==> src/rtl/emu_host_ctrl.sv <==
// emu_host_ctrl: toggle-handshake host command sequencer driving one ready/valid transfer per command
// Ports:
//   clock, reset                    single clock, synchronous active-high reset
//   host_cmd_toggle/op/wdata0/1     host command (any toggle level change = one command)
//   host_err_clr                    level, clears sticky errors
//   host_ack_toggle, host_rdata     completion toggle and io_out captured data
//   host_busy, host_err             in-flight flag, sticky {overrun, timeout, illegal}
//   host_*_cnt, host_stall_cycles   per-port transfer counters, stall-cycle counter
//   io_insns_*, io_io_i_*, io_io_o_* emulator ready/valid ports
// Option: define EMU_HOST_CTRL_PERF_EN to build the stall-cycle counter.
module emu_host_ctrl #(
  parameter int unsigned TIMEOUT_CYCLES = 65535,
  parameter int unsigned CNT_W = 16
) (
  input  logic             clock,
  input  logic             reset,
  input  logic             host_cmd_toggle,
  input  logic [1:0]       host_cmd_op,
  input  logic [15:0]      host_wdata0,
  input  logic [15:0]      host_wdata1,
  input  logic             host_err_clr,
  output logic             host_ack_toggle,
  output logic [15:0]      host_rdata,
  output logic             host_busy,
  output logic [2:0]       host_err,
  output logic [CNT_W-1:0] host_insn_cnt,
  output logic [CNT_W-1:0] host_in_cnt,
  output logic [CNT_W-1:0] host_out_cnt,
  output logic [31:0]      host_stall_cycles,
  output logic             io_insns_valid,
  input  logic             io_insns_ready,
  output logic [15:0]      io_insns_bits_0,
  output logic [15:0]      io_insns_bits_1,
  output logic             io_io_i_valid,
  input  logic             io_io_i_ready,
  output logic [15:0]      io_io_i_bits_0,
  input  logic             io_io_o_valid,
  output logic             io_io_o_ready,
  input  logic [15:0]      io_io_o_bits_0
);
  typedef enum logic [1:0] {S_IDLE, S_INSN, S_IN, S_OUT} state_t;
  localparam bit TMO_EN = TIMEOUT_CYCLES != 0;
  localparam logic [31:0] TMO_LAST = 32'(TIMEOUT_CYCLES - 1);
  state_t r_state, w_next;
  logic r_tog_q, r_ins_v, r_in_v, r_out_r, r_ack;
  logic [15:0] r_w0, r_w1, r_rdata;
  logic [31:0] r_tmo;
  logic [2:0] r_err;
  logic [CNT_W-1:0] r_insn_cnt, r_in_cnt, r_out_cnt;
  logic w_cmd, w_busy, w_hs_insn, w_hs_in, w_hs_out, w_hs, w_tmo, w_done, w_ill, w_ovr;
  assign w_cmd = host_cmd_toggle != r_tog_q;
  assign w_busy = r_state != S_IDLE;
  assign w_hs_insn = r_ins_v & io_insns_ready;
  assign w_hs_in = r_in_v & io_io_i_ready;
  assign w_hs_out = r_out_r & io_io_o_valid;
  assign w_hs = w_hs_insn | w_hs_in | w_hs_out;
  // r_tmo counts completed waiting cycles, so the abort lands on the TIMEOUT_CYCLES-th busy cycle
  assign w_tmo = TMO_EN && w_busy && !w_hs && r_tmo == TMO_LAST;
  assign w_done = w_busy & (w_hs | w_tmo);
  assign w_ill = !w_busy && w_cmd && host_cmd_op == 2'd3;
  assign w_ovr = w_busy & w_cmd;
  always_comb begin
    w_next = r_state;
    if (w_done) w_next = S_IDLE;
    // ops 0,1,2 map onto INSN, IN, OUT in encoding order
    else if (!w_busy && w_cmd && host_cmd_op != 2'd3) w_next = state_t'(host_cmd_op + 2'd1);
  end
  always_ff @(posedge clock) begin
    r_tog_q <= host_cmd_toggle;
    if (reset) begin
      r_state <= S_IDLE;
      r_ins_v <= 1'b0;
      r_in_v <= 1'b0;
      r_out_r <= 1'b0;
      r_tmo <= '0;
      r_w0 <= '0;
      r_w1 <= '0;
      r_ack <= 1'b0;
      r_rdata <= '0;
      r_err <= '0;
      r_insn_cnt <= '0;
      r_in_cnt <= '0;
      r_out_cnt <= '0;
    end else begin
      r_state <= w_next;
      r_ins_v <= w_next == S_INSN;
      r_in_v <= w_next == S_IN;
      r_out_r <= w_next == S_OUT;
      r_tmo <= (TMO_EN && w_busy && !w_done) ? r_tmo + 32'd1 : '0;
      if (!w_busy && w_cmd) begin
        r_w0 <= host_wdata0;
        r_w1 <= host_wdata1;
      end
      if (w_ill || w_done) r_ack <= ~r_ack;
      if (w_hs_out) r_rdata <= io_io_o_bits_0;
      if (w_hs_insn) r_insn_cnt <= r_insn_cnt + CNT_W'(1);
      if (w_hs_in) r_in_cnt <= r_in_cnt + CNT_W'(1);
      if (w_hs_out) r_out_cnt <= r_out_cnt + CNT_W'(1);
      // a set event in the clear cycle still lands
      r_err <= (host_err_clr ? 3'b000 : r_err) | {w_ovr, w_tmo, w_ill};
    end
  end
`ifdef EMU_HOST_CTRL_PERF_EN
  logic [31:0] r_stall;
  always_ff @(posedge clock) begin
    if (reset || host_err_clr) r_stall <= '0;
    else if (w_busy && !w_hs && r_stall != '1) r_stall <= r_stall + 32'd1;
  end
  assign host_stall_cycles = r_stall;
`else
  assign host_stall_cycles = '0;
`endif
  assign host_ack_toggle = r_ack;
  assign host_rdata = r_rdata;
  assign host_busy = w_busy;
  assign host_err = r_err;
  assign host_insn_cnt = r_insn_cnt;
  assign host_in_cnt = r_in_cnt;
  assign host_out_cnt = r_out_cnt;
  assign io_insns_valid = r_ins_v;
  assign io_insns_bits_0 = r_w0;
  assign io_insns_bits_1 = r_w1;
  assign io_io_i_valid = r_in_v;
  assign io_io_i_bits_0 = r_w0;
  assign io_io_o_ready = r_out_r;
endmodule

==> config.mk <==
export PLATFORM = asap7
export DESIGN_NAME = emu_host_ctrl
export DESIGN_NICKNAME = d
export VERILOG_FILES = /design/src/rtl/emu_host_ctrl.sv
export SDC_FILE = /design/constraint.sdc
export NUM_CORES = 1
export LEC_CHECK = 0
export BUFFER_PORTS_ARGS = -buffer_cell BUFx4_ASAP7_75t_R
export CAP_MARGIN = 20
export CORE_ASPECT_RATIO = 0.5
export CORE_MARGIN = 1
export CORE_UTILIZATION = 45
export CORNER = TC
export DETAILED_ROUTE_END_ITERATION = 6
export GPL_TIMING_DRIVEN = 0
export MAX_ROUTING_LAYER = M5
export PLACE_DENSITY = 0.81
export SYNTH_ARGS = -nofsm -noshare
export SYNTH_HDL_FRONTEND = slang
export SYNTH_SLANG_ARGS = --single-unit
==> constraint.sdc <==
# times in ps, capacitances in fF
create_clock -name clock -period 430 [get_ports clock]
set_input_delay 64.5 -clock clock [delete_from_list [all_inputs] [get_ports clock]]
set_output_delay 64.5 -clock clock [all_outputs]
set_load 10 [all_outputs]
==> out/metrics.cfg, run 1 <==
[status]
status = finished, final reports clean

[sta]
slew_headroom_pct = 73.5
slew_violations = 0
finalHoldViolCount = 0
period_minus_slack_ps = 346
setup_slack_ps = 83.6
max_clock_freq_ghz = 2.89
finalCritPeriodShare_pct = 80.6
skew_ps = 5.53
rsz0062_at_grt = no
tns_ps = 0
worstMarginPinSlew_ps = 84.8
setup_viol = 0

[clocking]
clk_latency_ps = 84
cts_sinks = 138
htree_levels = 4
clk_path_buf_depth = 2
postCtsSetupBuffers = 0
cts_tree = built
cts_root_buf = BUFx4
clk_pin_slew_ps = 16
numCtsBuffers = 17
cts_resized = 0

[setup_path]
crit_path_start = r_tmo[3]
regToRegSetupSlack_ps = 84
critPathCapture = r_tmo[31]
r2r_end = r_tmo[31]
critPathMaxFanout = 10
worstSetupStartpointType = flop
r2r_start = r_tmo[3]
path_class = flop to flop
crit_path_end_kind = flop
cp.arrival_ps = 416
reg2reg_depth = 7
cp.required_ps = 500

[pwr]
p_seq_share_pct = 32.0
power_leakage_nw = 124
p_sw_share_pct = 36.4
p_clk_share_pct = 27.2
power_switching_mw = 0.546
powerDensity_mw_per_mm2 = 12900
p_int_mw = 0.953
comb_power_share_pct = 40.8
peakVddDrop_mv = 6.26

[flow_run]
drv_cap = 0

[grt]
grt-ovfl-total = 0
grt_pass1_wl_um = 2880
grt.total_usage_pct = 11.3
grt_max_degree = 17
first_global_vias = 6332

[routing]
drtPass1Iterations = 3
drt-wirelength-per-cell_um = 1.83
ant_nets = 0
vias_per_cell = 6.31
drt_iter0_drc = 133
drc = 0
totalWireLength_um = 1840
vias = 6349

[synthesis]
yosysWarnings = 1
synth.top_cells.by_area = DFFHQNx1, OA211x2, BUFx2
avgSynthCellArea_sq_um = 0.128
synth.distinct_cells = 31
synth_top_area_share_pct = 45.3
ys_ff_latch = 138
synth_area_sq_um = 88.8
synth_largest_area_cell = DFFHQNx1
yosysSeqAreaShare_pct = 45.3
syn_inst = 695

[die]
core_area_sq_um = 193
io_pins = 209
start_util_pct = 46.1
fp.dieW_um = 21.9
die-height_um = 11.9
die_area_sq_um = 261
num_rows = 36

[min_path]
hold_start = host_cmd_toggle
hold_class = input pin to flop

[finish]
drive_gt1_share_pct = 48.2
fin_nets = 978
diodes = 0
syn2layout_area_growth_pct = 30.4

[place]
dp_hpwl_um = 1450
globalplace.congestion = 0.583
io_buffers = 174
place_ws_ps = 81.3

-- critical path, stage by stage (launching register included) --
cell and delay (ps):
DFFHQNx1 62, OR4x1 49, OR4x1 40, BUFx3 28, OR3x2 49, OR4x1 46
XOR2x2 37, AND2x4 18
-- metal layers --
layer	track usage (%)	wire, um
M6	-	0
M4	2.99	106
M2	17.3	675
M5	4.98	197
M7	-	0
M3	17.4	857
-- cells by family after synthesis --
logic type | Yosys count | synth area share (%)
simple gates | 233 | 24.0
buf+inv | 190 | 12.0
flops | 138 | 45.3
compound gates | 102 | 13.0
other cells | 1 | 0.0492
xor+xnor | 31 | 5.65
-- power by group through the flow --
stage	Combinational, mW	Sequential [mW]	Clock (mW)
after CTS	0.615	0.480	0.411
after floorplan	0.472	0.490	0
final	0.612	0.479	0.408
after global placement	0.608	0.492	0
after global routing	0.632	0.481	0.425
after detailed placement	0.613	0.492	0
-- state kept, by name (all words and copies together) (netlist names), 2 cells and up --
signal and count:
host_err 3, host_in_cnt 16, host_insn_cnt 16, host_out_cnt 16
host_rdata 16, io_insns_bits_0 16, io_insns_bits_1 16, r_state 2
r_tmo 32
-- cells in the mapped netlist --
cell      number
DFFHQNx1     138
INVx1        111
BUFx2         76
AND3x1        52
OA211x2       49
OR2x2         48
OR3x1         33
NAND2x1       32
AND2x2        31
OAI21x1       28
OR4x1         18
XNOR2x2       18
AO21x1        17
XOR2x2        10
OR5x1          6
AND4x1         4
BUFx3          3
NOR2x1         3
XNOR2x1        3
AND2x4         2
OA21x2         2
OAI22x1        2
AO222x2        1
AO22x1         1
AO32x1         1
AOI21x1        1
NAND3x1        1
NOR3x1         1
NOR3x2         1
OR3x2          1
TIELOx1        1
-- through the flow --
step                      power, mW  std cells  util [%]  hold WS, ps  cell area (sq um)
after global placement         1.10        972      57.1         63.3                110
after detailed placement       1.10        972      57.1         64.3                110
final                          1.50       1006      60.1         8.27                116
after floorplan               0.962        726         -         53.9               90.2
after global routing           1.54       1006      60.1         2.81                116
after CTS                      1.51       1006      60.1         5.38                116
-- worst min-delay path by stage --
stage / slack (ps) / endpoint / depth (start not counted)
floorplan: 54 / r_tog_q / 0
global placement: 63 / host_ack_toggle / 2
detailed placement: 64 / host_ack_toggle / 2
CTS: 5 / r_tog_q / 2
global route: 3 / r_tog_q / 2
finish: 8 / r_tog_q / 2
-- cell usage in the layout (no fill, tap or decap), types with 21 or more instances in the layout --
master    netlist  layout
BUFx4           0     175
NAND2x1        32      32
TIELOx1         1      32
OAI21x1        28      28
DFFHQNx1      138     138
AND3x1         52      52
AND2x2         31      31
BUFx2          76      78
OR3x1          33      33
OR2x2          48      48
INVx1         111     111
BUFx10          0      21
OA211x2        49      49
-- timing repair --
item / 4_1_cts / 5_1_grt
setup endpoints to repair: 0 / 0
hold buffers: 2 / 0
endpoints found under the hold margin: 2 / 0
-- layout make-up --
class / count / area [sq um]
multi-input combinational: 366 / 37.9
timing repair buffer: 176 / 17.9
inverter: 111 / 4.86
buffer: 79 / 5.80
clock buffer: 26 / 5.18
clock inverter: 6 / 0.496
tie: 32 / 1.40
sequential: 138 / 40.2
tap: 72 / 2.10
fill: 933 / 76.8
Power figures use the tool's default switching activity.
==> run 2, diff against run 1 <==
--- a/config.mk
+++ b/config.mk
@@ -5,6 +5,7 @@
 export SDC_FILE = /design/constraint.sdc
 export NUM_CORES = 1
 export LEC_CHECK = 0
+export ABC_AREA = 1
 export BUFFER_PORTS_ARGS = -buffer_cell BUFx4_ASAP7_75t_R
 export CAP_MARGIN = 20
 export CORE_ASPECT_RATIO = 0.5
@@ -14,7 +15,7 @@
 export DETAILED_ROUTE_END_ITERATION = 6
 export GPL_TIMING_DRIVEN = 0
 export MAX_ROUTING_LAYER = M5
-export PLACE_DENSITY = 0.81
+export PLACE_DENSITY = 0.8
 export SYNTH_ARGS = -nofsm -noshare
 export SYNTH_HDL_FRONTEND = slang
 export SYNTH_SLANG_ARGS = --single-unit
==> constraint.sdc (replaced) <==
# times in ps, capacitances in fF
create_clock -name clock -period 340 [get_ports clock]
set_input_delay 51 -clock clock [delete_from_list [all_inputs] [get_ports clock]]
set_output_delay 51 -clock clock [all_outputs]
set_load 10 [all_outputs]
==> run 2 against run 1 <==
Against the previous run:
- synthesized cell count rose by 18%
- flip-flop and latch count did not move
- utilization rose by 0.36 points
- sequential power rose by 10%
- clock skew rose by 1.4 ps
- global-route usage rose by 0.52 points
- non-clock buffer count rose by 46
- register-to-register slack got worse by 31 ps
- combinational power fell by 43%
- via count rose by 15%
==> out/metrics.cfg, run 2 <==
[die]
start_util_pct = 45.9  ; -0.23 points
io_pins = 209  ; unchanged
core_area_sq_um = 214  ; +11%
num_rows = 38  ; +5.6%
die_area_sq_um = 285  ; +9.1%
fp.dieW_um = 22.9  ; +4.6%
die-height_um = 12.4  ; +4.3%

[finish]
multi_input_area_sq_um = 45.0  ; +19%
fin_util_pct = 60.5  ; +0.36 points
diodes = 0  ; unchanged
fin_nets = 1154  ; +18%
layout_common_cells = BUFx4, INVx1, DFFHQNx1
final_cell_area_sq_um = 129  ; +12%
syn2layout_area_growth_pct = 31.9
fillers = 1045  ; +12%
largest_register_ffs = 32  ; unchanged
final_common_cell = BUFx4
drive_gt1_share_pct = 45.2  ; -3.0 points
top_register = r_tmo
seqCellArea_sq_um = 40.2  ; unchanged

[setup_path]
cp.arrival_ps = 237  ; -179 ps
cp.required_ps = 289  ; -211 ps
crit_path_end_kind = output pin
worstSetupStartpointType = flop
path_class = flop to output pin
reg2reg_depth = 8  ; +1
critPathMaxFanout = 4  ; -6

[grt]
use_m2_pct = 18.7  ; +1.4 points
first_global_vias = 7392  ; +17%
grt-ovfl-total = 0  ; unchanged
grt_max_degree = 17  ; unchanged
busiest_layer = M3
grtUsagem3_pct = 18.9  ; +1.5 points
grt_pass1_wl_um = 3370  ; +17%
use_m4_pct = 2.88  ; -0.11 points
grt.total_usage_pct = 11.8  ; +0.52 points

[place]
dp_hpwl_um = 1590  ; +9.6%
placed_cell_area_sq_um = 120  ; +8.7%
io_buffers = 176  ; +1.1%
globalplace.congestion = 0.579  ; -0.64%

[routing]
drc = 0  ; unchanged
ant_nets = 0  ; unchanged
totalWireLength_um = 2030  ; +10%
drtPass1Iterations = 3  ; unchanged
vias_per_cell = 6.17  ; -2.3%
drt_iter0_drc = 164  ; +23%
vias = 7308  ; +15%
drt-wirelength-per-cell_um = 1.71  ; -6.3%

[synthesis]
synth.most_common_cell = INVx1
synth_commonest_cells = INVx1, DFFHQNx1, OA21x2
synth_top_area_share_pct = 41.0  ; -4.3 points
synth_area_sq_um = 98.1  ; +10%
yosysWarnings = 1  ; unchanged
synth_largest_area_cell = DFFHQNx1
ys_ff_latch = 138  ; unchanged
async_flop_share_pct = 0  ; unchanged
ys.flop_type = DFFHQNx1
yosysSeqAreaShare_pct = 41.0  ; -4.3 points
synth.distinct_cells = 31  ; unchanged
avgSynthCellArea_sq_um = 0.120  ; -6.3%
syn_inst = 819  ; +18%
synth.top_cells.by_area = DFFHQNx1, OA21x2, INVx1

[sta]
period_minus_slack_ps = 288
rsz0062_at_grt = no
skew_ps = 6.90  ; +1.37 ps
finalCritPeriodShare_pct = 84.8
slew_headroom_pct = 79.9  ; +6.4 points
finalHoldViolCount = 0  ; unchanged
slew_violations = 0  ; unchanged
worstMarginPinSlew_ps = 64.3  ; -20.5 ps
setup_viol = 0  ; unchanged
max_clock_freq_ghz = 3.47
tns_ps = 0  ; unchanged

[pwr]
powerDensity_mw_per_mm2 = 11000  ; -15%
peakVddDrop_mv = 4.61  ; -26%
total_power_mw = 1.42  ; -5.5%
power_leakage_nw = 133  ; +7.1%

[clocking]
cts_root_buf = BUFx4
postCtsSetupBuffers = 0  ; unchanged
clk_path_buf_depth = 2  ; unchanged
clk_latency_ps = 86  ; about the same
htree_levels = 4  ; unchanged
cts_tree = built
cts_sinks = 138  ; unchanged
clk_pin_slew_ps = 15  ; about the same
numCtsBuffers = 17  ; unchanged

[min_path]
worstHoldPathCells = 3  ; +1
hold_class = input pin to flop

[status]
status = finished, final reports clean

[flow_run]
drv_cap = 0  ; unchanged

[run 2: cell types whose count changed after synthesis, moves of 9 or more]
cell / previous run / this run
OAI21x1: 28 / 17
AND3x1: 52 / 64
OR4x1: 18 / 3
OA21x2: 2 / 106
INVx1: 111 / 158
OR2x2: 48 / 4
OR3x1: 33 / 6
NOR2x1: 3 / 64
AOI21x1: 1 / 21
OA211x2: 49 / 2
NAND2x1: 32 / 57
XNOR2x2: 18 / 5
NAND3x1: 1 / 10
[run 2: worst paths after layout]
path                                 startpoint  slack [ps]               end
worst min-delay path              io_io_o_valid           7  host_out_cnt[11]
worst max register to register  host_out_cnt[1]          53  host_out_cnt[14]
worst max-delay path            host_out_cnt[5]          52   host_out_cnt[5]
worst min register to register   host_in_cnt[9]          64    host_in_cnt[9]
[run 2: power by group]
| part | internal, mW | switching (mW) |
|---|---|---|
| Clock | 0.345 | 0.198 |
| Combinational | 0.132 | 0.215 |
| Sequential | 0.518 | 0.00897 |
[run 2: worst max-delay path: stages, from the launching register on]
cell and delay, ps:
DFFHQNx1 68, INVx1 37, BUFx4 47
[run 2: cell type report]
class | count | area share, %
buffer | 73 | 4.29
multi-input combinational | 442 | 34.8
timing repair buffer | 228 | 16.8
sequential | 138 | 31.1
inverter | 165 | 5.66
clock inverter | 6 | 0.361
tie | 32 | 1.08
clock buffer | 25 | 4.23
tap | 76 | 1.71
[run 2: stage by stage]
| stage | instances | hold slack [ps] | setup slack, ps |
|---|---|---|---|
| detailed placement | 1102 | 64.0 | 38.5 |
| floorplan | 850 | 40.4 | 50.2 |
| global placement | 1102 | 63.6 | 41.6 |
| CTS | 1184 | 1.94 | 48.0 |
| finish | 1185 | 6.94 | 51.6 |
| global route | 1185 | 1.37 | 39.4 |
[run 2: routing by layer]
| metal | share of wire, % | vias up | routed length (um) |
|---|---|---|---|
| M6 | 0 | 0 | 0 |
| M5 | 6.4 | 0 | 130 |
| M3 | 49 | 362 | 994 |
| M2 | 39 | 3751 | 786 |
| M4 | 5.7 | 158 | 116 |
| M7 | 0 | - | 0 |
| M1 | - | 3037 | - |
[run 2: cell families (layout without fill, tap and decap cells)]
kind of cell,count (synthesis),after routing,share of synthesized area [%]
AO/OA/AOI/OAI,170,170,18.1
other,1,32,0.0446
XOR/XNOR,11,11,1.80
AND/OR/NAND/NOR,261,261,26.0
flip-flops,138,138,41.0
buffers and inverters,238,497,13.1
[run 2: timing repair]
action,CTS,global route
endpoints found under the setup margin,0,0
endpoints found under the hold margin,51,2
hold buffers,51,1
resized for setup,0,0
==> run 3, diff against run 2 <==
==> constraint.sdc (replaced) <==
# times in ps, capacitances in fF
create_clock -name clock -period 300 [get_ports clock]
set_input_delay 45 -clock clock [delete_from_list [all_inputs] [get_ports clock]]
set_output_delay 45 -clock clock [all_outputs]
set_load 10 [all_outputs]
==> run 3 against run 2 <==
Against the previous run:
- combinational power up 14%
- highest routed layer unchanged
- sequential share of layout area down 0.073 points
- utilization up 0.14 points
- critical path depth up 6
- hold slack worse by 0.69 ps
- global-route usage about the same
- clock power up 13%
- flip-flop and latch count unchanged
- non-clock buffer count up 4
==> out/metrics.cfg, run 3 (same netlist as run 2, synthesis figures left out) <==
[sta]
max_clock_freq_ghz = 3.47
finalHoldViolCount = 0  ; unchanged
skew_ps = 7.69  ; +0.791 ps
period_minus_slack_ps = 288
worstMarginPinSlew_ps = 64.4  ; +0.137 ps
slew_violations = 0  ; unchanged
setup_viol = 0  ; unchanged
rsz0062_at_grt = no
tns_ps = 0  ; unchanged
finalCritPeriodShare_pct = 96.0
fin_hold_ws_ps = 6.25  ; -0.692 ps
slew_headroom_pct = 79.9  ; about the same

[status]
status = finished, final reports clean

[pwr]
peakVddDrop_mv = 5.23  ; +13%
powerDensity_mw_per_mm2 = 12400  ; +13%
power_leakage_nw = 133  ; +0.30%
total_power_mw = 1.61  ; +13%

[clocking]
cts_root_buf = BUFx4
cts_tree = built
clk_path_buf_depth = 2  ; unchanged
cts_resized = 0  ; unchanged
htree_levels = 4  ; unchanged
clk_latency_ps = 87  ; about the same
numCtsBuffers = 17  ; unchanged
clk_pin_slew_ps = 16  ; about the same
cts_sinks = 138  ; unchanged

[routing]
wl_m2_um = 788  ; +0.25%
drc = 0  ; unchanged
totalWireLength_um = 2040  ; +0.35%
ant_nets = 0  ; unchanged
wl_m3_um = 1000  ; +0.70%
drtPass1Iterations = 4  ; +1
wl_m4_um = 120  ; +3.4%
drt_iter0_drc = 139  ; -15%
drt-wirelength-per-cell_um = 1.71  ; about the same
vias = 7322  ; +0.19%
vias_per_cell = 6.16  ; -0.15%

[finish]
diodes = 0  ; unchanged
fin_nets = 1158  ; +0.35%
layout_common_cells = BUFx4, INVx1, DFFHQNx1
largest_register_ffs = 32  ; unchanged
fin_util_pct = 60.6  ; +0.14 points
drive_gt1_share_pct = 45.4  ; +0.20 points
top_register = r_tmo
syn2layout_area_growth_pct = 32.2
final_common_cell = BUFx4

[place]
globalplace.congestion = 0.579  ; unchanged
dp_hpwl_um = 1590  ; unchanged
io_buffers = 176  ; unchanged

[grt]
grt_pass1_wl_um = 3380  ; +0.36%
grt.total_usage_pct = 11.8  ; +0.045 points
grt-ovfl-total = 0  ; unchanged
first_global_vias = 7392  ; unchanged
grt_max_degree = 17  ; unchanged

[die]
num_rows = 38  ; unchanged
fp.dieW_um = 22.9  ; unchanged
start_util_pct = 45.9  ; unchanged
core_area_sq_um = 214  ; unchanged
die_area_sq_um = 285  ; unchanged
io_pins = 209  ; unchanged
die-height_um = 12.4  ; unchanged

[setup_path]
cp.arrival_ps = 357  ; +120 ps
worstSetupStartpointType = flop
path_class = flop to flop
crit_path_end_kind = flop
critPathMaxFanout = 5  ; +1
regToRegSetupSlack_ps = 12  ; -41 ps
cp.required_ps = 369  ; +80 ps

[flow_run]
drv_cap = 0  ; unchanged

[min_path]
hold_class = input pin to flop

==> run 3: cell count changes in the layout (fill, tap and decap cells not counted) <==
cell	previous run	this run
BUFx2	121	124
BUFx3	1	2
==> run 3: routing by layer <==
metal	global-route usage [%]	up-vias	part of all wire (%)
M5	3.59	0	6.1
M3	19.0	364	49
M1	-	3045	-
M6	-	0	0
M7	-	-	0
M4	2.92	159	5.9
M2	18.8	3754	39
==> run 3: power by group <==
group	internal, mW	switching [mW]	total (mW)	leakage [nW]
Clock	0.391	0.224	0.615	8.82
Sequential	0.588	0.0101	0.598	30.5
Combinational	0.150	0.243	0.394	93.6
Total	1.13	0.478	1.61	133
==> run 3: final timing paths <==
check / startpoint / end / depth (start not counted)
worst max-delay path: host_out_cnt[1] / host_out_cnt[14] / 8
worst min-delay path: io_io_o_bits_0[7] / host_rdata[7] / 3
worst max register to register: host_out_cnt[1] / host_out_cnt[14] / 8
worst min register to register: host_in_cnt[9] / host_in_cnt[9] / 1
==> run 3: layout make-up <==
cell class                 instances  area (sq um)
buffer                            73          5.55
clock inverter                     6         0.467
tap                               76          2.22
inverter                         165          7.32
clock buffer                      25          5.47
multi-input combinational        442          45.0
timing repair buffer             232          22.1
tie                               32          1.40
sequential                       138          40.2
fill                            1043          84.2
==> run 3: repair_timing <==
item | 4_1_cts | 5_1_grt
hold buffers | 53 | 2
endpoints found under the setup margin | 0 | 1
endpoints found under the hold margin | 55 | 2
setup buffers | 0 | 1
==> run 3: per-stage QoR <==
step	worst slack (ps)	cells	area, sq um
4_1_cts	12.8	1186	129
3_3_place_gp	7.63	1102	120
3_5_place_dp	4.50	1102	120
2_1_floorplan	10.2	850	99.5
5_1_grt	1.04	1189	130
6_report	12.1	1189	130
==> run 3: worst max-delay path, stage by stage (launching register included) <==
cell and delay [ps]:
DFFHQNx1 68, NOR2x2 29, NAND3x2 34, NOR3x2 26, NAND3x2 31, NOR2x2 24
NAND2x1 27, OAI21x1 16, NOR2x1 12
